### src/rtl/l2_arb_pkg.sv
// -----------------------------------------------------------------------------
// l2_arb_pkg
// Shared types and constants for the L2 port arbiter.
//   lock_state_e  : bus-lock FSM states (UNLOCKED / LOCKED)
//   mst_idx_t     : master index, sized for the largest supported master count
//   JTAG_MST_IDX  : index of the JTAG debug bridge requester
//   next_idx()    : round-robin successor of an index, wrapping at n
// -----------------------------------------------------------------------------
package l2_arb_pkg;

    typedef enum logic [0:0] {
        UNLOCKED = 1'b0,
        LOCKED   = 1'b1
    } lock_state_e;

    // Index type covers up to 8 masters so one type serves every legal
    // N_MASTERS without the package having to be parameterised.
    localparam int unsigned MAX_MASTERS = 8;
    localparam int unsigned MST_IDX_W   = $clog2(MAX_MASTERS);

    typedef logic [MST_IDX_W-1:0] mst_idx_t;

    localparam mst_idx_t JTAG_MST_IDX = mst_idx_t'(0);

    // Successor of idx in a ring of n entries.
    function automatic mst_idx_t next_idx(input mst_idx_t idx, input int unsigned n);
        mst_idx_t nxt;
        if (idx >= mst_idx_t'(n - 32'd1)) begin
            nxt = mst_idx_t'(0);
        end else begin
            nxt = idx + mst_idx_t'(1);
        end
        return nxt;
    endfunction

endpackage

### src/rtl/l2_port_arbiter_if.sv
// -----------------------------------------------------------------------------
// l2_port_arbiter_if
// Bus bundle between the requesters, the arbiter and the single-port L2 SRAM.
//   m_*    : per-master TCDM-style request / grant / response signals
//   mem_*  : SRAM-side request and read data
// Modports:
//   slave  : the arbiter's view (serves the masters, drives the SRAM)
//   master : the environment's view (requesters plus SRAM model)
// -----------------------------------------------------------------------------
interface l2_port_arbiter_if
    import l2_arb_pkg::*;
#(
    parameter int unsigned N_MASTERS = 2,
    parameter int unsigned ADDR_W    = 32,
    parameter int unsigned DATA_W    = 32
);
    localparam int unsigned BE_W = DATA_W / 8;

    logic [N_MASTERS-1:0]             m_req_i;
    logic [N_MASTERS-1:0]             m_we_i;
    logic [N_MASTERS-1:0][BE_W-1:0]   m_be_i;
    logic [N_MASTERS-1:0][ADDR_W-1:0] m_addr_i;
    logic [N_MASTERS-1:0][DATA_W-1:0] m_wdata_i;
    logic [N_MASTERS-1:0]             m_lock_i;
    logic [N_MASTERS-1:0]             m_gnt_o;
    logic [N_MASTERS-1:0]             m_rvalid_o;
    logic [DATA_W-1:0]                m_rdata_o;
    logic                             mem_req_o;
    logic                             mem_we_o;
    logic [BE_W-1:0]                  mem_be_o;
    logic [ADDR_W-1:0]                mem_addr_o;
    logic [DATA_W-1:0]                mem_wdata_o;
    logic [DATA_W-1:0]                mem_rdata_i;

    modport slave (
        input  m_req_i, m_we_i, m_be_i, m_addr_i, m_wdata_i, m_lock_i, mem_rdata_i,
        output m_gnt_o, m_rvalid_o, m_rdata_o,
        output mem_req_o, mem_we_o, mem_be_o, mem_addr_o, mem_wdata_o
    );

    modport master (
        output m_req_i, m_we_i, m_be_i, m_addr_i, m_wdata_i, m_lock_i, mem_rdata_i,
        input  m_gnt_o, m_rvalid_o, m_rdata_o,
        input  mem_req_o, mem_we_o, mem_be_o, mem_addr_o, mem_wdata_o
    );

endinterface

### src/rtl/l2_rr_arbiter.sv
// -----------------------------------------------------------------------------
// l2_rr_arbiter
// Purely combinational round-robin picker.
//   req_i    : request vector
//   mask_i   : eligibility mask (all ones unless a lock restricts the winner)
//   rr_ptr_i : highest-priority index this cycle (must be < N_MASTERS)
//   gnt_o    : one-hot grant, zero when nothing eligible
//   winner_o : index of the granted requester
//   valid_o  : a grant was issued
// -----------------------------------------------------------------------------
module l2_rr_arbiter
    import l2_arb_pkg::*;
#(
    parameter int unsigned N_MASTERS = 2
) (
    input  logic [N_MASTERS-1:0] req_i,
    input  logic [N_MASTERS-1:0] mask_i,
    input  mst_idx_t             rr_ptr_i,
    output logic [N_MASTERS-1:0] gnt_o,
    output mst_idx_t             winner_o,
    output logic                 valid_o
);
    // One spare bit so rr_ptr + offset cannot overflow before the wrap.
    localparam int unsigned SUM_W = MST_IDX_W + 1;

    logic [N_MASTERS-1:0] elig_s;
    logic [SUM_W-1:0]     cand_s;
    logic                 hit_s;
    logic                 take_s;

    // Scan candidates rr_ptr, rr_ptr+1, ... (mod N) and keep the first eligible one.
    always_comb begin
        elig_s   = req_i & mask_i;
        valid_o  = 1'b0;
        winner_o = mst_idx_t'(0);
        cand_s   = {SUM_W{1'b0}};
        hit_s    = 1'b0;
        take_s   = 1'b0;
        gnt_o    = {N_MASTERS{1'b0}};
        for (int off = 0; off < int'(N_MASTERS); off++) begin
            cand_s = SUM_W'(rr_ptr_i) + SUM_W'(off);
            cand_s = (cand_s >= SUM_W'(N_MASTERS)) ? (cand_s - SUM_W'(N_MASTERS)) : cand_s;
            hit_s  = 1'b0;
            for (int i = 0; i < int'(N_MASTERS); i++) begin
                hit_s = hit_s | (elig_s[i] & (cand_s == SUM_W'(i)));
            end
            take_s   = hit_s & ~valid_o;
            winner_o = take_s ? cand_s[MST_IDX_W-1:0] : winner_o;
            valid_o  = valid_o | hit_s;
        end
        for (int i = 0; i < int'(N_MASTERS); i++) begin
            gnt_o[i] = valid_o & (winner_o == mst_idx_t'(i));
        end
    end

endmodule

### src/rtl/l2_port_arbiter.sv
// -----------------------------------------------------------------------------
// l2_port_arbiter
// Shares the single-port L2 SRAM between N_MASTERS requesters (index 0 is the
// JTAG debug bridge). Round-robin grant, optional bounded bus lock, and a
// 1-cycle response path routed back to the granted master.
// Ports:
//   clk_i  : clock
//   rst_i  : synchronous reset, active high
//   bus    : l2_port_arbiter_if.slave (master requests/responses, SRAM side)
//   busy_o : a response is pending or a lock is held
// Build option:
//   L2_ARB_JTAG_PRIO_EN : master 0 preempts everything, including an active
//                         lock; the lock is only suspended for that cycle and
//                         neither lock_cnt nor rr_ptr move on a master-0 grant.
// -----------------------------------------------------------------------------
module l2_port_arbiter
    import l2_arb_pkg::*;
#(
    parameter int unsigned N_MASTERS = 2,
    parameter int unsigned ADDR_W    = 32,
    parameter int unsigned DATA_W    = 32,
    parameter int unsigned LOCK_MAX  = 16
) (
    input  logic               clk_i,
    input  logic               rst_i,
    l2_port_arbiter_if.slave   bus,
    output logic               busy_o
);
    localparam int unsigned BE_W  = DATA_W / 8;
    localparam int unsigned CNT_W = $clog2(LOCK_MAX + 1);

    lock_state_e          state_q, state_d;
    mst_idx_t             lock_owner_q, lock_owner_d;
    logic [CNT_W-1:0]     lock_cnt_q, lock_cnt_d;
    mst_idx_t             rr_ptr_q, rr_ptr_d;
    logic                 rsp_v_q, rsp_v_d;
    mst_idx_t             rsp_id_q, rsp_id_d;

    logic                 owner_req_s;
    logic                 owner_lock_s;
    logic                 lock_hold_s;
    logic                 jtag_req_s;
    logic                 jtag_ovr_s;
    logic [N_MASTERS-1:0] arb_mask_s;
    logic [N_MASTERS-1:0] arb_gnt_s;
    mst_idx_t             arb_win_s;
    logic                 arb_valid_s;
    logic [N_MASTERS-1:0] gnt_s;
    mst_idx_t             win_s;
    logic                 gnt_any_s;
    logic                 win_lock_s;
    logic                 rsp_live_s;

    // Lock continuation: release conditions on the owner are evaluated before
    // arbitration, so a released lock lets everyone compete this same cycle.
    always_comb begin
        owner_req_s  = 1'b0;
        owner_lock_s = 1'b0;
        jtag_req_s   = 1'b0;
        for (int i = 0; i < int'(N_MASTERS); i++) begin
            owner_req_s  = owner_req_s  | (bus.m_req_i[i]  & (lock_owner_q == mst_idx_t'(i)));
            owner_lock_s = owner_lock_s | (bus.m_lock_i[i] & (lock_owner_q == mst_idx_t'(i)));
            jtag_req_s   = jtag_req_s   | (bus.m_req_i[i]  & (JTAG_MST_IDX == mst_idx_t'(i)));
        end
        lock_hold_s = (state_q == LOCKED) & owner_req_s & owner_lock_s;
        for (int i = 0; i < int'(N_MASTERS); i++) begin
            arb_mask_s[i] = ~lock_hold_s | (lock_owner_q == mst_idx_t'(i));
        end
    end

`ifdef L2_ARB_JTAG_PRIO_EN
    assign jtag_ovr_s = jtag_req_s & ~rst_i;
`else
    assign jtag_ovr_s = 1'b0;
`endif

    l2_rr_arbiter #(
        .N_MASTERS (N_MASTERS)
    ) u_rr (
        .req_i    (bus.m_req_i),
        .mask_i   (arb_mask_s),
        .rr_ptr_i (rr_ptr_q),
        .gnt_o    (arb_gnt_s),
        .winner_o (arb_win_s),
        .valid_o  (arb_valid_s)
    );

    // Final grant: nothing in reset, JTAG override when enabled, else RR result.
    always_comb begin
        gnt_s     = {N_MASTERS{1'b0}};
        win_s     = mst_idx_t'(0);
        gnt_any_s = 1'b0;
        if (rst_i) begin
            gnt_any_s = 1'b0;
        end else if (jtag_ovr_s) begin
            for (int i = 0; i < int'(N_MASTERS); i++) begin
                gnt_s[i] = (JTAG_MST_IDX == mst_idx_t'(i));
            end
            win_s     = JTAG_MST_IDX;
            gnt_any_s = 1'b1;
        end else begin
            gnt_s     = arb_gnt_s;
            win_s     = arb_win_s;
            gnt_any_s = arb_valid_s;
        end
    end

    assign bus.m_gnt_o   = gnt_s;
    assign bus.mem_req_o = gnt_any_s;

    // SRAM request mux: AND-OR over the one-hot grant, all zero when idle.
    always_comb begin
        bus.mem_we_o    = 1'b0;
        bus.mem_be_o    = {BE_W{1'b0}};
        bus.mem_addr_o  = {ADDR_W{1'b0}};
        bus.mem_wdata_o = {DATA_W{1'b0}};
        win_lock_s      = 1'b0;
        for (int i = 0; i < int'(N_MASTERS); i++) begin
            bus.mem_we_o    = bus.mem_we_o    | (gnt_s[i] & bus.m_we_i[i]);
            bus.mem_be_o    = bus.mem_be_o    | ({BE_W{gnt_s[i]}}   & bus.m_be_i[i]);
            bus.mem_addr_o  = bus.mem_addr_o  | ({ADDR_W{gnt_s[i]}} & bus.m_addr_i[i]);
            bus.mem_wdata_o = bus.mem_wdata_o | ({DATA_W{gnt_s[i]}} & bus.m_wdata_i[i]);
            win_lock_s      = win_lock_s      | (gnt_s[i] & bus.m_lock_i[i]);
        end
    end

    // Next state for lock FSM, rr pointer and response pipeline.
    always_comb begin
        state_d      = state_q;
        lock_owner_d = lock_owner_q;
        lock_cnt_d   = lock_cnt_q;
        rr_ptr_d     = rr_ptr_q;
        rsp_v_d      = gnt_any_s;
        rsp_id_d     = win_s;
        if (jtag_ovr_s) begin
            // Lock is suspended, not released; pointer and count are frozen.
            state_d = state_q;
        end else if (lock_hold_s) begin
            rr_ptr_d = next_idx(win_s, N_MASTERS);
            if (lock_cnt_q == CNT_W'(LOCK_MAX - 32'd1)) begin
                // Forced release; rr_ptr already points past the owner.
                state_d      = UNLOCKED;
                lock_owner_d = mst_idx_t'(0);
                lock_cnt_d   = {CNT_W{1'b0}};
            end else begin
                lock_cnt_d = lock_cnt_q + CNT_W'(1);
            end
        end else begin
            state_d      = UNLOCKED;
            lock_owner_d = mst_idx_t'(0);
            lock_cnt_d   = {CNT_W{1'b0}};
            if (gnt_any_s) begin
                rr_ptr_d = next_idx(win_s, N_MASTERS);
                if (win_lock_s && (LOCK_MAX > 32'd1)) begin
                    state_d      = LOCKED;
                    lock_owner_d = win_s;
                    lock_cnt_d   = CNT_W'(1);
                end else begin
                    state_d = UNLOCKED;
                end
            end else begin
                rr_ptr_d = rr_ptr_q;
            end
        end
    end

    // State registers with synchronous reset.
    always_ff @(posedge clk_i) begin
        if (rst_i) begin
            state_q      <= UNLOCKED;
            lock_owner_q <= mst_idx_t'(0);
            lock_cnt_q   <= {CNT_W{1'b0}};
            rr_ptr_q     <= mst_idx_t'(0);
            rsp_v_q      <= 1'b0;
            rsp_id_q     <= mst_idx_t'(0);
        end else begin
            state_q      <= state_d;
            lock_owner_q <= lock_owner_d;
            lock_cnt_q   <= lock_cnt_d;
            rr_ptr_q     <= rr_ptr_d;
            rsp_v_q      <= rsp_v_d;
            rsp_id_q     <= rsp_id_d;
        end
    end

    // A response still in flight when reset arrives is suppressed, not emitted.
    assign rsp_live_s = rsp_v_q & ~rst_i;

    // Response routing back to the master granted last cycle.
    always_comb begin
        for (int i = 0; i < int'(N_MASTERS); i++) begin
            bus.m_rvalid_o[i] = rsp_live_s & (rsp_id_q == mst_idx_t'(i));
        end
        bus.m_rdata_o = rsp_live_s ? bus.mem_rdata_i : {DATA_W{1'b0}};
    end

    assign busy_o = ~rst_i & (rsp_v_q | (state_q == LOCKED));

endmodule

### src/flat_wrapper.sv
// flat-port wrapper written by rule: the top's interface ports become plain ports
module l2_port_arbiter_flat import l2_arb_pkg::*;
#(
    parameter int unsigned N_MASTERS = 2,
    parameter int unsigned ADDR_W    = 32,
    parameter int unsigned DATA_W    = 32,
    parameter int unsigned LOCK_MAX  = 16
)
  (clk_i, rst_i, busy_o, bus_m_req_i, bus_m_we_i, bus_m_be_i, bus_m_addr_i, bus_m_wdata_i, bus_m_lock_i, bus_mem_rdata_i, bus_m_gnt_o, bus_m_rvalid_o, bus_m_rdata_o, bus_mem_req_o, bus_mem_we_o, bus_mem_be_o, bus_mem_addr_o, bus_mem_wdata_o);
  l2_port_arbiter_if #(.N_MASTERS(N_MASTERS), .ADDR_W(ADDR_W), .DATA_W(DATA_W)) bus_i ();
  input  logic clk_i;
  input  logic rst_i;
  output logic busy_o;
  input wire logic [$bits(bus_i.m_req_i)-1:0] bus_m_req_i;
  input wire logic [$bits(bus_i.m_we_i)-1:0] bus_m_we_i;
  input wire logic [$bits(bus_i.m_be_i)-1:0] bus_m_be_i;
  input wire logic [$bits(bus_i.m_addr_i)-1:0] bus_m_addr_i;
  input wire logic [$bits(bus_i.m_wdata_i)-1:0] bus_m_wdata_i;
  input wire logic [$bits(bus_i.m_lock_i)-1:0] bus_m_lock_i;
  input wire logic [$bits(bus_i.mem_rdata_i)-1:0] bus_mem_rdata_i;
  output wire logic [$bits(bus_i.m_gnt_o)-1:0] bus_m_gnt_o;
  output wire logic [$bits(bus_i.m_rvalid_o)-1:0] bus_m_rvalid_o;
  output wire logic [$bits(bus_i.m_rdata_o)-1:0] bus_m_rdata_o;
  output wire logic [$bits(bus_i.mem_req_o)-1:0] bus_mem_req_o;
  output wire logic [$bits(bus_i.mem_we_o)-1:0] bus_mem_we_o;
  output wire logic [$bits(bus_i.mem_be_o)-1:0] bus_mem_be_o;
  output wire logic [$bits(bus_i.mem_addr_o)-1:0] bus_mem_addr_o;
  output wire logic [$bits(bus_i.mem_wdata_o)-1:0] bus_mem_wdata_o;
  assign bus_i.m_req_i = bus_m_req_i;
  assign bus_i.m_we_i = bus_m_we_i;
  assign bus_i.m_be_i = bus_m_be_i;
  assign bus_i.m_addr_i = bus_m_addr_i;
  assign bus_i.m_wdata_i = bus_m_wdata_i;
  assign bus_i.m_lock_i = bus_m_lock_i;
  assign bus_i.mem_rdata_i = bus_mem_rdata_i;
  assign bus_m_gnt_o = bus_i.m_gnt_o;
  assign bus_m_rvalid_o = bus_i.m_rvalid_o;
  assign bus_m_rdata_o = bus_i.m_rdata_o;
  assign bus_mem_req_o = bus_i.mem_req_o;
  assign bus_mem_we_o = bus_i.mem_we_o;
  assign bus_mem_be_o = bus_i.mem_be_o;
  assign bus_mem_addr_o = bus_i.mem_addr_o;
  assign bus_mem_wdata_o = bus_i.mem_wdata_o;
  l2_port_arbiter #(.N_MASTERS(N_MASTERS), .ADDR_W(ADDR_W), .DATA_W(DATA_W), .LOCK_MAX(LOCK_MAX)) u_core (.clk_i(clk_i), .rst_i(rst_i), .bus(bus_i), .busy_o(busy_o));
endmodule
### config.mk
export PLATFORM = ihp-sg13g2
export DESIGN_NAME = l2_port_arbiter_flat
export DESIGN_NICKNAME = d
export VERILOG_FILES = /design/src/rtl/l2_arb_pkg.sv /design/src/rtl/l2_port_arbiter_if.sv /design/src/rtl/l2_rr_arbiter.sv /design/src/rtl/l2_port_arbiter.sv /design/src/flat_wrapper.sv
export SDC_FILE = /design/constraint.sdc
export NUM_CORES = 1
export LEC_CHECK = 0
export ABC_CLOCK_PERIOD_IN_PS = 1100
export BUFFER_PORTS_ARGS = -buffer_cell sg13g2_buf_2
export CAP_MARGIN = 25
export CELL_PAD_IN_SITES_DETAIL_PLACEMENT = 1
export CELL_PAD_IN_SITES_GLOBAL_PLACEMENT = 2
export CORE_MARGIN = 22
export CORE_UTILIZATION = 15
export DETAILED_ROUTE_END_ITERATION = 10
export PLACE_DENSITY_LB_ADDON = 0.25
export SLEW_MARGIN = 20
export SYNTH_ARGS = -nofsm -noshare
export SYNTH_HDL_FRONTEND = slang
export SYNTH_SLANG_ARGS = --single-unit
### constraint.sdc
create_clock -name clk_i -period 1.1 [get_ports clk_i]
set_input_delay 0.055 -clock clk_i [delete_from_list [all_inputs] [get_ports clk_i]]
set_output_delay 0.055 -clock clk_i [all_outputs]
set_load 0.05 [all_outputs]
### ihp-sg13g2_excerpts/config.mk
# Some lines of ihp-sg13g2/config.mk
# The design's config.mk overrides what is set with ?=.
export DONT_USE_CELLS += \
sg13g2_lgcp_1 \
sg13g2_sighold \
sg13g2_slgcp_1 \
sg13g2_dfrbp_2
export MIN_ROUTING_LAYER    ?= Metal2
export MAX_ROUTING_LAYER    ?= Metal5
### ihp-sg13g2_excerpts/tech.lef
# Some lines of ihp-sg13g2/lef/sg13g2_tech.lef
LAYER Metal1
  TYPE ROUTING ;
  DIRECTION HORIZONTAL ;
  PITCH 0.42 ;
  WIDTH 0.16 ;
END Metal1
LAYER Metal2
  TYPE ROUTING ;
  DIRECTION VERTICAL ;
  PITCH 0.48 ;
  WIDTH 0.20 ;
END Metal2
LAYER Metal3
  TYPE ROUTING ;
  DIRECTION HORIZONTAL ;
  PITCH 0.42 ;
  WIDTH 0.20 ;
END Metal3
LAYER Metal4
  TYPE ROUTING ;
  DIRECTION VERTICAL ;
  PITCH 0.48 ;
  WIDTH 0.20 ;
END Metal4
LAYER Metal5
  TYPE ROUTING ;
  DIRECTION HORIZONTAL ;
  PITCH 0.42 ;
  WIDTH 0.20 ;
END Metal5
# Some lines of ihp-sg13g2/lef/sg13g2_stdcell.lef
SITE CoreSite
  CLASS CORE ;
  SIZE 0.48 BY 3.78 ;
END CoreSite
### ihp-sg13g2_excerpts/setRC.tcl
# Some lines of ihp-sg13g2/setRC.tcl
# kohm/um and pF/um, for estimates until the routed wires are extracted.
set_layer_rc -layer Metal2 -resistance 2.53519E-03 -capacitance 1.69121E-04
set_layer_rc -layer Metal3 -resistance 1.54329E-03 -capacitance 1.82832E-04
set_layer_rc -layer Metal4 -resistance 6.31424E-04 -capacitance 1.66454E-04
set_layer_rc -layer Metal5 -resistance 6.84051E-04 -capacitance 8.57431E-05
set_wire_rc -signal -resistance 2.07259E-03 -capacitance 1.73072E-04
set_wire_rc -clock -resistance 2.48603E-03 -capacitance 1.44812E-04
### ihp-sg13g2_excerpts/cells.lib
/* Excerpt of the cell library that the flow read, with its values unchanged. Cells: for some kinds
   of gate, the type with the most instances after synthesis (run 1). It also covers part of the
   worst setup path after synthesis (run 1). Delay tables are given for some arcs of that path.
   Where several tables fit an arc's edges, the slowest sets its delay; tables that set no delay on
   this path are left out. Further tables are examples, with their first few index points only.
   Everything else is left out. */
/* ihp-sg13g2/lib/sg13g2_stdcell_typ_1p20V_25C.lib */
library (sg13g2_stdcell_typ_1p20V_25C) {
  delay_model : table_lookup;
  capacitive_load_unit (1,pf);
  leakage_power_unit : "1pW";
  time_unit : "1ns";
  voltage_unit : "1V";
  nom_temperature : 25;
  nom_voltage : 1.2;
  operating_conditions (sg13g2_stdcell_typ_1p20V_25C) {
    process : 1;
    temperature : 25;
    voltage : 1.2;
  }
  power_lut_template (POWER_7x7ds1) {
    variable_1 : input_transition_time;
    variable_2 : total_output_net_capacitance;
  }
  lu_table_template (TIMING_DELAY_7x7ds1) {
    variable_1 : input_net_transition;
    variable_2 : total_output_net_capacitance;
  }
  cell (sg13g2_a21o_1) {
    area : 12.7008;
    cell_leakage_power : 158.296;
    pin (X) {
      direction : "output";
      function : "((A1*A2)+B1)";
      timing () {
        related_pin : "A2";
        timing_sense : positive_unate;
        timing_type : combinational;
        when : "!B1";
        cell_rise (TIMING_DELAY_7x7ds1) {
          index_1 ("0.0186, 0.0966, 0.174, 0.3294, 0.6408, 1.263, 2.5074");
          index_2 ("0.001, 0.0234, 0.039, 0.0648, 0.108, 0.18, 0.3");
          values ( \
            "0.0846909, 0.155278, 0.199183, 0.271057, 0.390935, 0.59023, 0.922085", \
            "0.117911, 0.188922, 0.232824, 0.304773, 0.424575, 0.62442, 0.95584", \
            "0.142171, 0.214277, 0.258252, 0.330322, 0.450171, 0.649512, 0.981379", \
            "0.17877, 0.252846, 0.296815, 0.3688, 0.488619, 0.687889, 1.01985", \
            "0.232075, 0.311295, 0.355585, 0.427341, 0.546953, 0.74658, 1.07855", \
            "0.304253, 0.394796, 0.439326, 0.510855, 0.629981, 0.829792, 1.16153", \
            "0.400099, 0.509819, 0.556676, 0.629451, 0.749362, 0.949057, 1.28164" \
          );
        }
      }
      internal_power () {
        related_pin : "B1";
        rise_power (POWER_7x7ds1) {
          index_1 ("0.0186, 0.0966");
          index_2 ("0.001, 0.0234");
          values ( \
            "0.0061412, 0.0065501", \
            "0.00579136, 0.00613839" \
          );
        }
      }
    }
    pin (A1) {
      direction : "input";
      capacitance : 0.00271758;
    }
    pin (A2) {
      direction : "input";
      capacitance : 0.00280734;
    }
    pin (B1) {
      direction : "input";
      capacitance : 0.00263163;
    }
  }
  cell (sg13g2_and2_1) {
    area : 9.072;
    cell_leakage_power : 137.61;
    pin (X) {
      direction : "output";
      function : "(A*B)";
      internal_power () {
        related_pin : "B";
        rise_power (POWER_7x7ds1) {
          index_1 ("0.0186, 0.0966");
          index_2 ("0.001, 0.0234, 0.039");
          values ( \
            "0.00794628, 0.00835555, 0.00835794", \
            "0.00769558, 0.00806195, 0.00815991" \
          );
        }
      }
    }
    pin (A) {
      direction : "input";
      capacitance : 0.00254256;
    }
    pin (B) {
      direction : "input";
      capacitance : 0.00253612;
    }
  }
  cell (sg13g2_buf_2) {
    area : 9.072;
    cell_leakage_power : 181.545;
    pin (X) {
      direction : "output";
      function : "A";
    }
    pin (A) {
      direction : "input";
      capacitance : 0.00261926;
    }
  }
  cell (sg13g2_dfrbpq_1) {
    area : 48.9888;
    cell_leakage_power : 510.516;
    pin (Q) {
      direction : "output";
      function : "IQ";
    }
    pin (CLK) {
      direction : "input";
      capacitance : 0.00276968;
    }
    pin (D) {
      direction : "input";
      capacitance : 0.00141962;
    }
    pin (RESET_B) {
      direction : "input";
      capacitance : 0.00508666;
    }
    ff (IQ,IQN) {
      clear : "RESET_B'";
      clocked_on : "CLK";
      next_state : "D";
    }
  }
  cell (sg13g2_nor4_1) {
    area : 10.8864;
    pin (Y) {
      direction : "output";
      function : "!(A+B+C+D)";
      timing () {
        related_pin : "C";
        timing_sense : negative_unate;
        timing_type : combinational;
        cell_rise (TIMING_DELAY_7x7ds1) {
          index_1 ("0.0186, 0.0966, 0.174, 0.3294, 0.6408, 1.263, 2.5074");
          index_2 ("0.001, 0.0234, 0.039, 0.0648, 0.108, 0.18, 0.3");
          values ( \
            "0.0976314, 0.364548, 0.54786, 0.850522, 1.35733, 2.20188, 3.60953", \
            "0.121566, 0.390387, 0.574334, 0.877756, 1.38513, 2.22972, 3.63807", \
            "0.138547, 0.414868, 0.598958, 0.902999, 1.41077, 2.25563, 3.66303", \
            "0.163263, 0.464243, 0.65016, 0.954189, 1.46602, 2.3075, 3.71508", \
            "0.196513, 0.553397, 0.750414, 1.06015, 1.56927, 2.41505, 3.82401", \
            "0.248166, 0.692321, 0.918785, 1.25439, 1.78005, 2.62844, 4.03674", \
            "0.331906, 0.897811, 1.17703, 1.5711, 2.1554, 3.04668, 4.46944" \
          );
        }
      }
    }
    pin (A) {
      direction : "input";
      capacitance : 0.00298675;
    }
    pin (B) {
      direction : "input";
      capacitance : 0.003003;
    }
    pin (C) {
      direction : "input";
      capacitance : 0.00297233;
    }
    pin (D) {
      direction : "input";
      capacitance : 0.00283259;
    }
  }
}
---- Use of the excerpt's cells after synthesis (run 1) ----
instances and area
  cell type                      count  total area (um^2)
  and2_1                         104    943.5
  a21o_1                         70     889.1
  dfrbpq_1                       10     489.9
  buf_2                          9      81.6
  nor4_1                         2      21.8
  types not in the excerpt (20)  60     667.7
  total                          255    3093.6

---- Cell delays on the worst setup path before layout (run 1) ----
OpenSTA, ideal clock, no wires.
launch
  path type ............................... register to output
  clock arrival at the launching flip-flop .. 0.0000 ns
arc by arc
  cell type  arc     edges       input slew (ns)  fanout  load capacitance (pF)  cell delay (ns)
  dfrbpq_1   CLK->Q  rise->fall  0.0000           7       0.0225                 0.1978
  nand2_2    A->Y    fall->rise  0.0760           2       0.0060                 0.0433
  a21oi_1    A2->Y   rise->fall  0.0338           2       0.0059                 0.0704
  nor4_1     C->Y    fall->rise  0.0616           1       0.0027                 0.1307
  buf_2      A->X    rise->rise  0.1122           7       0.0186                 0.1259
  buf_2      A->X    rise->rise  0.0523           10      0.0757                 0.1833
  a21o_1     A2->X   rise->rise  0.1625           1       0.0500                 0.2852
at the end point
  data arrival time ....................... 1.0368 ns
  data required time ...................... 1.0450 ns
  setup slack ............................. 0.0082 ns

==> results.md, run 1 <==
* Status: finished with violations
* Failing checks: setup timing
* Finished Cell Area at 7570 um^2
* DRT iter0 DRCs at 131
* Mapped Area at 3090 um^2
* Vias per inst at 4.77
* CTS Buffer Depth at 2
* Final hold slack at 0.160 ns
* Post-synthesis register bit count at 10
* Share of cells above drive strength 1 at 0.545
* Final wirelength at 19200 um
* Clock slew at reported path FFs at 0.03 ns
* Die W at 188 um
* Placed inst area at 6030 um^2
* DPL Wire Length at 17000 um
* Slew margin rel. at 0.928
* Pins over their fanout limit at 0
* Gr ovfl total at 0
* Filler cells at 1518
* Number of well taps at 0
* CTS H-tree depth at 1
* Fraction of the mapped netlist area in simple logic gates at 0.402
* Sequential share of power at 0.229
* First-pass GRT wire length at 27000 um
* Clock power frac at 0.136
* Largest net degree at the start of global routing at 9
* Die area at 35200 um^2
* Post-Synthesis Cells at 255
* Post-synthesis mux area share at 0
* Total power draw at 2.26 mW
* Clock Sinks at 10
* MaxCap Viol Count at 0
* Vias in the first global route at 3020
* Leakage power at 817 nW
* Starting Density at 0.154
* Req. time, crit path at 1.04 ns
* Compound-gate portion of the synthesized area at 0.323
* Tcrit/Tclk final at 1.15
* Max Freq at 0.789 GHz
* Xor and xnor area share after synthesis at 0.0141
* Die Y at 188 um
* Drt wl/cell at 32.6 um
* Post-CTS Hold Fix Bufs at 0
* Syn_area_per_cell at 12.1 um^2
* Endpoints failing hold at 0
* Multi-input gate area at 2300 um^2
* I/O pin count at 283
* Setup ws final at -0.167 ns
* Rows at 37
* Ys flop type: dfrbpq_1
* Library cells used by synthesis at 25
* Port Buffers at 282
* Peak VDD IR at 3100 uV
* Antenna violations before repair at 0
* Worst-path fanout max at 7
* Post-synthesis sequential area ratio at 0.158
* Startpoint types: register
* Setup crit end kind: primary output
* Storage element area at 495 um^2
* Post-route DRC at 0
* Placed Instances at 576
* Post-DRT Antenna Nets at 0
* Via count at 2810
* Int Pwr at 1.46 mW
* Comb power frac at 0.635
* YS warnings at 1
* Layout area overhead at 145%
* Final setup viols at 70
* TritonCTS Buffers at 3
* Router iterations before antenna repair at 4
* Clock root cell: buf_8
* RSZ-0062 raised after global routing: yes
* Core ar. at 20100 um^2
* RePlAce Congestion at 0.640
* Type of the worst setup path: register to primary output
* Nets at 767
* Sw Pwr at 794 uW
* Worst hold path class: primary input to register
* Largest family of logic cells by synthesized area: simple AND/OR/NAND/NOR gates
* Arrival time at the worst endpoint at 1.21 ns
* Worst-Margin Slew at 0.182 ns
* Power Density at 298 nW/um^2
* Layout Cells excl Fill at 589
* GRT Overall Usage at 0.0705
* Minimum clock period at 1.27 ns
* Switching Share at 0.351
* Worst Skew at 0.00106 ns
* Skew-Pair Late Insertion Delay at 0.13 ns
* Antenna cells at 0
* Max Transition Viols Final at 0
* CTS tree: done
* Final Util at 0.377
[cells in the final DEF (no fill, tap or decap), types with 3 or more instances in the layout]
cell	instances
buf_1	32
nor2b_1	4
buf_8	91
tiehi	10
dfrbpq_2	3
dfrbpq_1	7
a21o_1	70
buf_2	215
a21oi_1	6
nand2_1	3
buf_16	8
nand2b_1	7
nor2_1	8
and2_1	104
[cell usage after synthesis, types with 2 or more instances]
master,instances,area share
xor2_1,2,0.0094
inv_1,2,0.0035
a21oi_1,7,0.021
buf_1,4,0.0094
buf_8,8,0.061
nor2_1,8,0.019
buf_2,9,0.026
and2_1,104,0.30
nor4_1,2,0.0070
dfrbpq_1,10,0.16
nor3_1,2,0.0059
nor2b_1,4,0.012
o21ai_1,2,0.0059
nand4_1,2,0.0070
a221oi_1,2,0.0094
a21o_1,70,0.29
nand2b_1,7,0.021
nand2_1,3,0.0070
[stage by stage]
step	TNS, ns	setup slack, ns
2_1_floorplan	0	0.00824
3_3_place_gp	-5.21	-0.119
3_5_place_dp	-4.71	-0.113
4_1_cts	-9.85	-0.172
5_1_grt	-14.08	-0.238
6_report	-9.67	-0.167
[cell families after synthesis]
family                 after synthesis
AND/OR/NAND/NOR                    137
AO/OA/AOI/OAI                       81
buffers and inverters               23
flip-flops                          10
XOR/XNOR                             3
other                                1
[worst max-delay path: stages (launching register included)]
cell      delay, ns
dfrbpq_2       0.20
a21o_1         0.11
a221oi_1       0.14
buf_2          0.16
buf_8          0.11
buf_8          0.08
and2_1         0.09
a21o_1         0.10
buf_8          0.10
[path summary, 6_finish.rpt]
| kind | start | slack, ns | endpoint | cells after the start |
|---|---|---|---|---|
| setup / recovery | u_core.rr_ptr_q[0]$_SDFFE_PP0P_ | -0.17 | bus_mem_addr_o[5] | 8 |
| hold / removal | bus_m_req_i[0] | 0.16 | u_core.rsp_v_q$_SDFF_PP0_ | 3 |
| setup reg to reg | u_core.state_q$_SDFFE_PP0P_ | 0.14 | u_core.lock_cnt_q[4]$_SDFF_PP0_ | 5 |
| hold reg to reg | u_core.lock_cnt_q[4]$_SDFF_PP0_ | 0.28 | u_core.lock_cnt_q[4]$_SDFF_PP0_ | 2 |
[registers in the layout, indices dropped and copies added, names as in the netlist]
name / flops
u_core.lock_owner_q: 1
u_core.state_q: 1
u_core.rr_ptr_q: 1
u_core.lock_cnt_q: 5
u_core.rsp_id_q: 1
u_core.rsp_v_q: 1
[final cells by class]
class | instances | area share
Multi-Input combinational cell | 221 | 0.304
Clock buffer | 3 | 0.00934
Tie cell | 10 | 0.00958
Inverter | 2 | 0.00144
Timing Repair Buffer | 343 | 0.610
Sequential cell | 10 | 0.0654
[per-layer routing]
| layer | up-vias | global-route usage | routed length, um |
|---|---|---|---|
| Metal1 | 1518 | - | - |
| Metal2 | 1270 | 0.186 | 10800 |
| Metal3 | 22 | 0.105 | 8170 |
| Metal4 | 0 | 0 | 254 |
| Metal5 | - | 0 | 0 |
[what timing repair did]
item | CTS | global route
pin swaps | 57 | 10
setup buffers | 7 | 5
resized for setup | 171 | 8
setup endpoints to repair | 71 | 71
[power by group through the flow]
stage / logic (mW) / registers (mW) / clock network, mW
finish: 1.43 / 0.518 / 0.306
global route: 1.51 / 0.519 / 0.332
detailed placement: 1.09 / 0.520 / 0
CTS: 1.42 / 0.517 / 0.317
floorplan: 0.620 / 0.518 / 0
global placement: 1.09 / 0.519 / 0
Power figures use the tool's default switching activity.
==> run 2: changes to the inputs <==
--- a/config.mk
+++ b/config.mk
@@ -11,10 +11,11 @@
 export CELL_PAD_IN_SITES_DETAIL_PLACEMENT = 1
 export CELL_PAD_IN_SITES_GLOBAL_PLACEMENT = 2
 export CORE_MARGIN = 22
-export CORE_UTILIZATION = 15
+export CORE_UTILIZATION = 13
 export DETAILED_ROUTE_END_ITERATION = 10
 export PLACE_DENSITY_LB_ADDON = 0.25
 export SLEW_MARGIN = 20
 export SYNTH_ARGS = -nofsm -noshare
 export SYNTH_HDL_FRONTEND = slang
+export SYNTH_HIERARCHICAL = 1
 export SYNTH_SLANG_ARGS = --single-unit
==> results.md, run 2 <==
* Share of cells above drive strength 1 at 0.669 (+0.124)
* Nets at 797 (+3.9%)
* Arrival time at the worst endpoint at 1.40 ns (+0.19 ns)
* Drt wl/cell at 32.9 um (+0.95%)
* YS warnings at 5 (+4)
* Worst Skew at 0.000395 ns (-0.000669 ns)
* Clock slew at reported path FFs at 0.03 ns (about the same)
* Leakage power at 908 nW (+11%)
* Antenna violations before repair at 0 (unchanged)
* Die area at 37100 um^2 (+5.3%)
* Setup ws final at -0.360 ns (-0.193 ns)
* Post-Synthesis Cells at 268 (+5.1%)
* Max Freq at 0.685 GHz (-13%)
* RSZ-0062 raised after global routing: yes
* Worst-Margin Slew at 0.305 ns (+0.123 ns)
* CTS H-tree depth at 1 (unchanged)
* Req. time, crit path at 1.04 ns (about the same)
* Die W at 193 um (+2.6%)
* DPL Wire Length at 17800 um (+4.9%)
* Clock root cell: buf_8
* Skew-Pair Late Insertion Delay at 0.13 ns (about the same)
* First-pass GRT wire length at 27700 um (+2.3%)
* Area leader, netlist: a22oi_1
* Filler cells at 1623 (+6.9%)
* Mapped Area at 2870 um^2 (-7.3%)
* Peak VDD IR at 4450 uV (+43%)
* Max Transition Viols Final at 0 (unchanged)
* Core ar. at 21900 um^2 (+8.9%)
* Via count at 3012 (+7.2%)
* Minimum clock period at 1.46 ns (+0.193 ns)
* Worst-path fanout max at 8 (+1)
* Synth cell count leaders: inv_1 (75), a22oi_1 (70), and2_1 (38)
* Sequential share of power at 0.339 (+0.110)
* Library cells used by synthesis at 28 (+12%)
* Slew margin rel. at 0.878 (-0.0491)
* Antenna cells at 0 (unchanged)
* Vias in the first global route at 3242 (+7.4%)
* Critical path's slowest cell: dfrbpq_2
* Most common cell after layout, fill and taps aside: buf_2
* TritonCTS Buffers at 3 (unchanged)
* Number of well taps at 0 (unchanged)
* Int Pwr at 1.47 mW (+0.33%)
* Starting Density at 0.131 (-0.0230)
* Setup crit end kind: primary output
* CP max stage delay at 0.19 ns (about the same)
* Comb power frac at 0.511 (-0.124)
* Clock power frac at 0.150 (+0.014)
* I/O pin count at 283 (unchanged)
* CTS Buffer Depth at 2 (unchanged)
* Largest Register: u_core/lock_cnt_q
* Post-synth top area share at 0.265 (-0.0398)
* Sw Pwr at 611 uW (-23%)
* Rows at 39 (+5.4%)
* Largest net degree at the start of global routing at 9 (unchanged)
* CTS tree: done
* Final Util at 0.371 (-0.00587)
* Max reg flops at 5 (unchanged)
* Post-route DRC at 0 (unchanged)
* Commonest cells after routing, fill and taps aside: buf_2 (225), buf_8 (89), a22oi_1 (70)
* Largest regs: u_core/lock_cnt_q: 5 flops, u_core/lock_owner_q: 3 flops, u_core/rsp_id_q: 3 flops
* Post-synthesis sequential area ratio at 0.239 (+0.0811)
* GRT Overall Usage at 0.0692 (-0.00125)
* Critical-path cell list: nor2b_2 -> nand4_1 -> a21oi_1 -> nor2b_1 -> nor3_2 -> nor2b_2 -> buf_8 -> buf_16 -> buf_16 -> a22oi_1 -> inv_2 -> buf_8
* Router iterations before antenna repair at 4 (unchanged)
* MaxCap Viol Count at 0 (unchanged)
* Post-CTS Hold Fix Bufs at 0 (unchanged)
* Final wirelength at 20400 um (+6.1%)
* Post-synthesis register bit count at 14 (+4)
* Layout area overhead at 183%
* Switching Share at 0.293 (-0.0578)
* Status: finished with violations
* Most common cell in the netlist: inv_1
* Pins over their fanout limit at 0 (unchanged)
* Tcrit/Tclk final at 1.33 (+0.175)
* Ys flop type: dfrbpq_1
* Die Y at 193 um (+2.6%)
* Failing checks: setup timing
* Post-DRT Antenna Nets at 0 (unchanged)
* Vias per inst at 4.87 (+2.0%)
* DRT iter0 DRCs at 118 (-9.9%)
* Endpoints failing hold at 0 (unchanged)
* Gr ovfl total at 0 (unchanged)
* Clock Sinks at 14 (+4)
* Power Density at 256 nW/um^2 (-14%)
* RePlAce Congestion at 0.608 (-5.0%)
* Startpoint types: register
* Area contributors post-synth: a22oi_1 (27%), dfrbpq_1 (24%), inv_1 (14%)
* Worst hold path class: primary input to register
* Port Buffers at 282 (unchanged)
* Placement Setup Slack at -0.330 ns (-0.216 ns)
* Syn_area_per_cell at 10.7 um^2 (-12%)
* Type of the worst setup path: register to primary output
* Final setup viols at 91 (+30%)
-- run 2: cell types whose count changed in the layout (fill, tap and decap cells not counted), sizes merged, moves of 7 or more --
cell   delta
nor2b     +7
a21o     -67
inv      +73
buf      +10
and2     -66
a22oi    +70
tielo     +7
-- run 2: path summary, 6_finish.rpt --
path         slack, ns                                   to  depth (start not counted)                                start
max reg2reg      -0.18  u_core/lock_owner_q[0]$_SDFFE_PP0P_                         10  u_core/lock_owner_q[0]$_SDFFE_PP0P_
min               0.26        u_core/rsp_id_q[0]$_SDFF_PP0_                          3                                rst_i
max              -0.36                  bus_mem_wdata_o[25]                         12  u_core/lock_owner_q[0]$_SDFFE_PP0P_
min reg2reg       0.29      u_core/lock_cnt_q[4]$_SDFF_PP0_                          1      u_core/lock_cnt_q[4]$_SDFF_PP0_
-- run 2: kinds of logic (layout without fill, tap and decap cells) --
| group | count (synthesis) | count (layout) | share of synthesized area |
|---|---|---|---|
| and+or+nand+nor | 72 | 72 | 0.236 |
| xor gates and xnor gates | 3 | 3 | 0.0152 |
| AOI/OAI and AO/OA | 77 | 77 | 0.295 |
| buffers and inverters | 98 | 431 | 0.201 |
| other | 3 | 21 | 0.00760 |
| DFF | 14 | 14 | 0.239 |
| muxes | 1 | 1 | 0.00633 |
-- run 2: layer usage --
layer,routed length [um],global-route usage,up-vias,share of wire
Metal1,-,-,1575,-
Metal2,12900,0.201,1411,0.63
Metal3,7210,0.0885,26,0.35
Metal4,315,0.00171,0,0.015
Metal5,0,0,-,0
-- run 2: repair_timing --
item	CTS	global route
pin swaps	34	56
endpoints found under the setup margin	105	110
setup buffers	18	8
gates resized for setup	186	11
-- run 2: layout make-up --
class	instances	area, um^2	share of cell area
repair buffers	353	5060	0.623
clock buffers	3	70.8	0.00871
inverters	75	533	0.0657
tie cells	21	152	0.0188
flip-flops and latches	14	688	0.0847
multi-input cells	153	1620	0.199
-- run 2: stage by stage --
step	hold WS [ns]	instances	instance area, um^2	power [mW]	setup TNS [ns]
2_1_floorplan	0.182	286	3170	1.10	-16.30
3_3_place_gp	0.282	604	6320	1.51	-18.52
3_5_place_dp	0.287	604	6320	1.52	-21.53
4_1_cts	0.259	621	8080	2.08	-26.22
5_1_grt	0.276	619	8120	2.17	-33.98
6_report	0.255	619	8120	2.08	-23.07
-- run 2: worst max-delay path, delay by kind of cell (launching register included) --
| family | cells | cell delay, ns |
|---|---|---|
| buf+inv | 5 | 0.40 |
| simple gates | 5 | 0.48 |
| compound gates | 2 | 0.20 |
| flops | 1 | 0.19 |
-- run 2: power by group through the flow --
stage               Combinational, mW  Clock [mW]  Sequential [mW]
floorplan                       0.389           0            0.711
detailed placement              0.809           0            0.712
CTS                              1.05       0.324            0.706
global route                     1.11       0.344            0.706
global placement                0.800           0            0.712
finish                           1.06       0.311            0.706
==> run 3: changes to the inputs <==
--- a/config.mk
+++ b/config.mk
@@ -14,6 +14,7 @@
 export CORE_UTILIZATION = 13
 export DETAILED_ROUTE_END_ITERATION = 10
 export PLACE_DENSITY_LB_ADDON = 0.25
+export SKIP_CTS_REPAIR_TIMING = 1
 export SLEW_MARGIN = 20
 export SYNTH_ARGS = -nofsm -noshare
 export SYNTH_HDL_FRONTEND = slang
==> results.md, run 3 (synthesis gave the netlist of run 2 again) <==
* Via count at 3002 (-0.33%)
* Rows at 39 (unchanged)
* Setup ws final at -0.351 ns (+0.00879 ns)
* Worst hold path class: primary input to register
* Status: finished with violations
* Metal3 WL at 7130 um (-1.1%)
* Peak VDD IR at 4440 uV (-0.27%)
* CTS H-tree depth at 1 (unchanged)
* Placed inst area at 6320 um^2 (unchanged)
* CTS Buffer Depth at 2 (unchanged)
* Largest regs: u_core/lock_cnt_q: 5 flops, u_core/lock_owner_q: 3 flops, u_core/rsp_id_q: 3 flops
* Placed Instances at 604 (unchanged)
* I/O pin count at 283 (unchanged)
* Type of the worst setup path: register to primary output
* TritonCTS Buffers at 3 (unchanged)
* RePlAce Congestion at 0.608 (unchanged)
* Placement Setup Slack at -0.330 ns (unchanged)
* Antenna violations before repair at 0 (unchanged)
* Die Y at 193 um (unchanged)
* Core ar. at 21900 um^2 (unchanged)
* Filler cells at 1651 (+1.7%)
* Clock slew at reported path FFs at 0.03 ns (about the same)
* GRT Overall Usage at 0.0644 (-0.00481)
* Router iterations before antenna repair at 4 (unchanged)
* Worst Skew at 0.000615 ns (+0.000220 ns)
* Top Metal Used: Metal4
* Max Transition Viols Final at 0 (unchanged)
* WL Metal4 at 753 um (+140%)
* Final Util at 0.360 (-0.0118)
* Leakage power at 913 nW (+0.53%)
* Largest Register: u_core/lock_cnt_q
* Power Density at 259 nW/um^2 (+1.2%)
* Largest net degree at the start of global routing at 9 (unchanged)
* Worst-path fanout max at 8 (unchanged)
* Worst-Margin Slew at 0.305 ns (+0.00000286 ns)
* Drt wl/cell at 32.8 um (-0.43%)
* Slew margin rel. at 0.878 (about the same)
* CTS tree: done
* Layout area overhead at 174%
* Clock Sinks at 14 (unchanged)
* Post-route DRC at 0 (unchanged)
* Tcrit/Tclk final at 1.32 (-0.00799)
* Antenna cells at 0 (unchanged)
* Max Freq at 0.689 GHz (+0.61%)
* Endpoints failing hold at 0 (unchanged)
* Share of cells above drive strength 1 at 0.666 (-0.00323)
* Skew-Pair Late Insertion Delay at 0.13 ns (about the same)
* DRT iter0 DRCs at 113 (-4.2%)
* Vias per inst at 4.85 (-0.33%)
* Final wirelength at 20300 um (-0.43%)
* First-pass GRT wire length at 25700 um (-7.0%)
* Metal2 wire length at 12400 um (-3.5%)
* RSZ-0062 raised after global routing: yes
* Port Buffers at 282 (unchanged)
* Number of well taps at 0 (unchanged)
* Commonest cells after routing, fill and taps aside: buf_2 (226), buf_8 (93), a22oi_1 (70)
* Max reg flops at 5 (unchanged)
* Layout Cells excl Fill at 619 (unchanged)
* Most common cell after layout, fill and taps aside: buf_2
* Finished Cell Area at 7860 um^2 (-3.2%)
* Final setup viols at 90 (-1.1%)
* Req. time, crit path at 1.04 ns (about the same)
* MaxCap Viol Count at 0 (unchanged)
* DPL Wire Length at 17800 um (unchanged)
* Minimum clock period at 1.45 ns (-0.00879 ns)
* Die area at 37100 um^2 (unchanged)
* Starting Density at 0.131 (unchanged)
* Failing checks: setup timing
* Pins over their fanout limit at 0 (unchanged)
* Post-DRT Antenna Nets at 0 (unchanged)
* Vias in the first global route at 3121 (-3.7%)
* Gr ovfl total at 0 (unchanged)
* Clock root cell: buf_8
* Arrival time at the worst endpoint at 1.40 ns (about the same)
* Final hold slack at 0.265 ns (+0.0100 ns)
* Startpoint types: register
* Die W at 193 um (unchanged)
* Setup crit end kind: primary output
* Nets at 797 (unchanged)
==> run 3: worst max-delay path, stage by stage, from the launching register on <==
cell,delay (ns)
dfrbpq_2,0.19
and2_1,0.09
nand4_1,0.15
nand2_2,0.09
nor2_2,0.04
nor3_2,0.10
nor2b_2,0.13
buf_8,0.10
buf_16,0.08
buf_8,0.08
a22oi_1,0.08
inv_2,0.05
buf_8,0.09
==> run 3: path summary, 6_finish.rpt <==
check	startpoint	to	slack, ns	cells past startpoint
setup reg to reg	u_core/lock_owner_q[0]$_SDFFE_PP0P_	u_core/lock_owner_q[0]$_SDFFE_PP0P_	-0.17	10
hold reg to reg	u_core/lock_cnt_q[4]$_SDFF_PP0_	u_core/lock_cnt_q[4]$_SDFF_PP0_	0.30	1
setup / recovery	u_core/lock_owner_q[0]$_SDFFE_PP0P_	bus_mem_addr_o[26]	-0.35	12
hold / removal	rst_i	u_core/rsp_v_q$_SDFF_PP0_	0.27	3
==> run 3: final cells by class <==
| class | instances | area (um^2) | area share |
|---|---|---|---|
| clock buffer | 3 | 70.8 | 0.00900 |
| inverter | 75 | 533 | 0.0678 |
| multi-input combinational | 153 | 1630 | 0.207 |
| sequential | 14 | 688 | 0.0874 |
| tie | 21 | 152 | 0.0194 |
| timing repair buffer | 353 | 4790 | 0.609 |
==> run 3: metrics by stage <==
stage / setup TNS [ns] / power (mW)
detailed placement: -21.53 / 1.52
finish: -23.61 / 2.04
global placement: -18.52 / 1.51
CTS: -33.53 / 1.84
floorplan: -16.30 / 1.10
global route: -33.84 / 2.12
==> run 3: where the power goes <==
part / internal, mW / switching [mW]
Combinational: 0.532 / 0.489
Clock: 0.201 / 0.110
Sequential: 0.702 / 0.00472
==> run 3: per-layer routing <==
layer / up-vias / global-route usage
Metal5: - / 0
Metal4: 0 / 0.00110
Metal3: 43 / 0.0856
Metal2: 1383 / 0.183
Metal1: 1576 / -
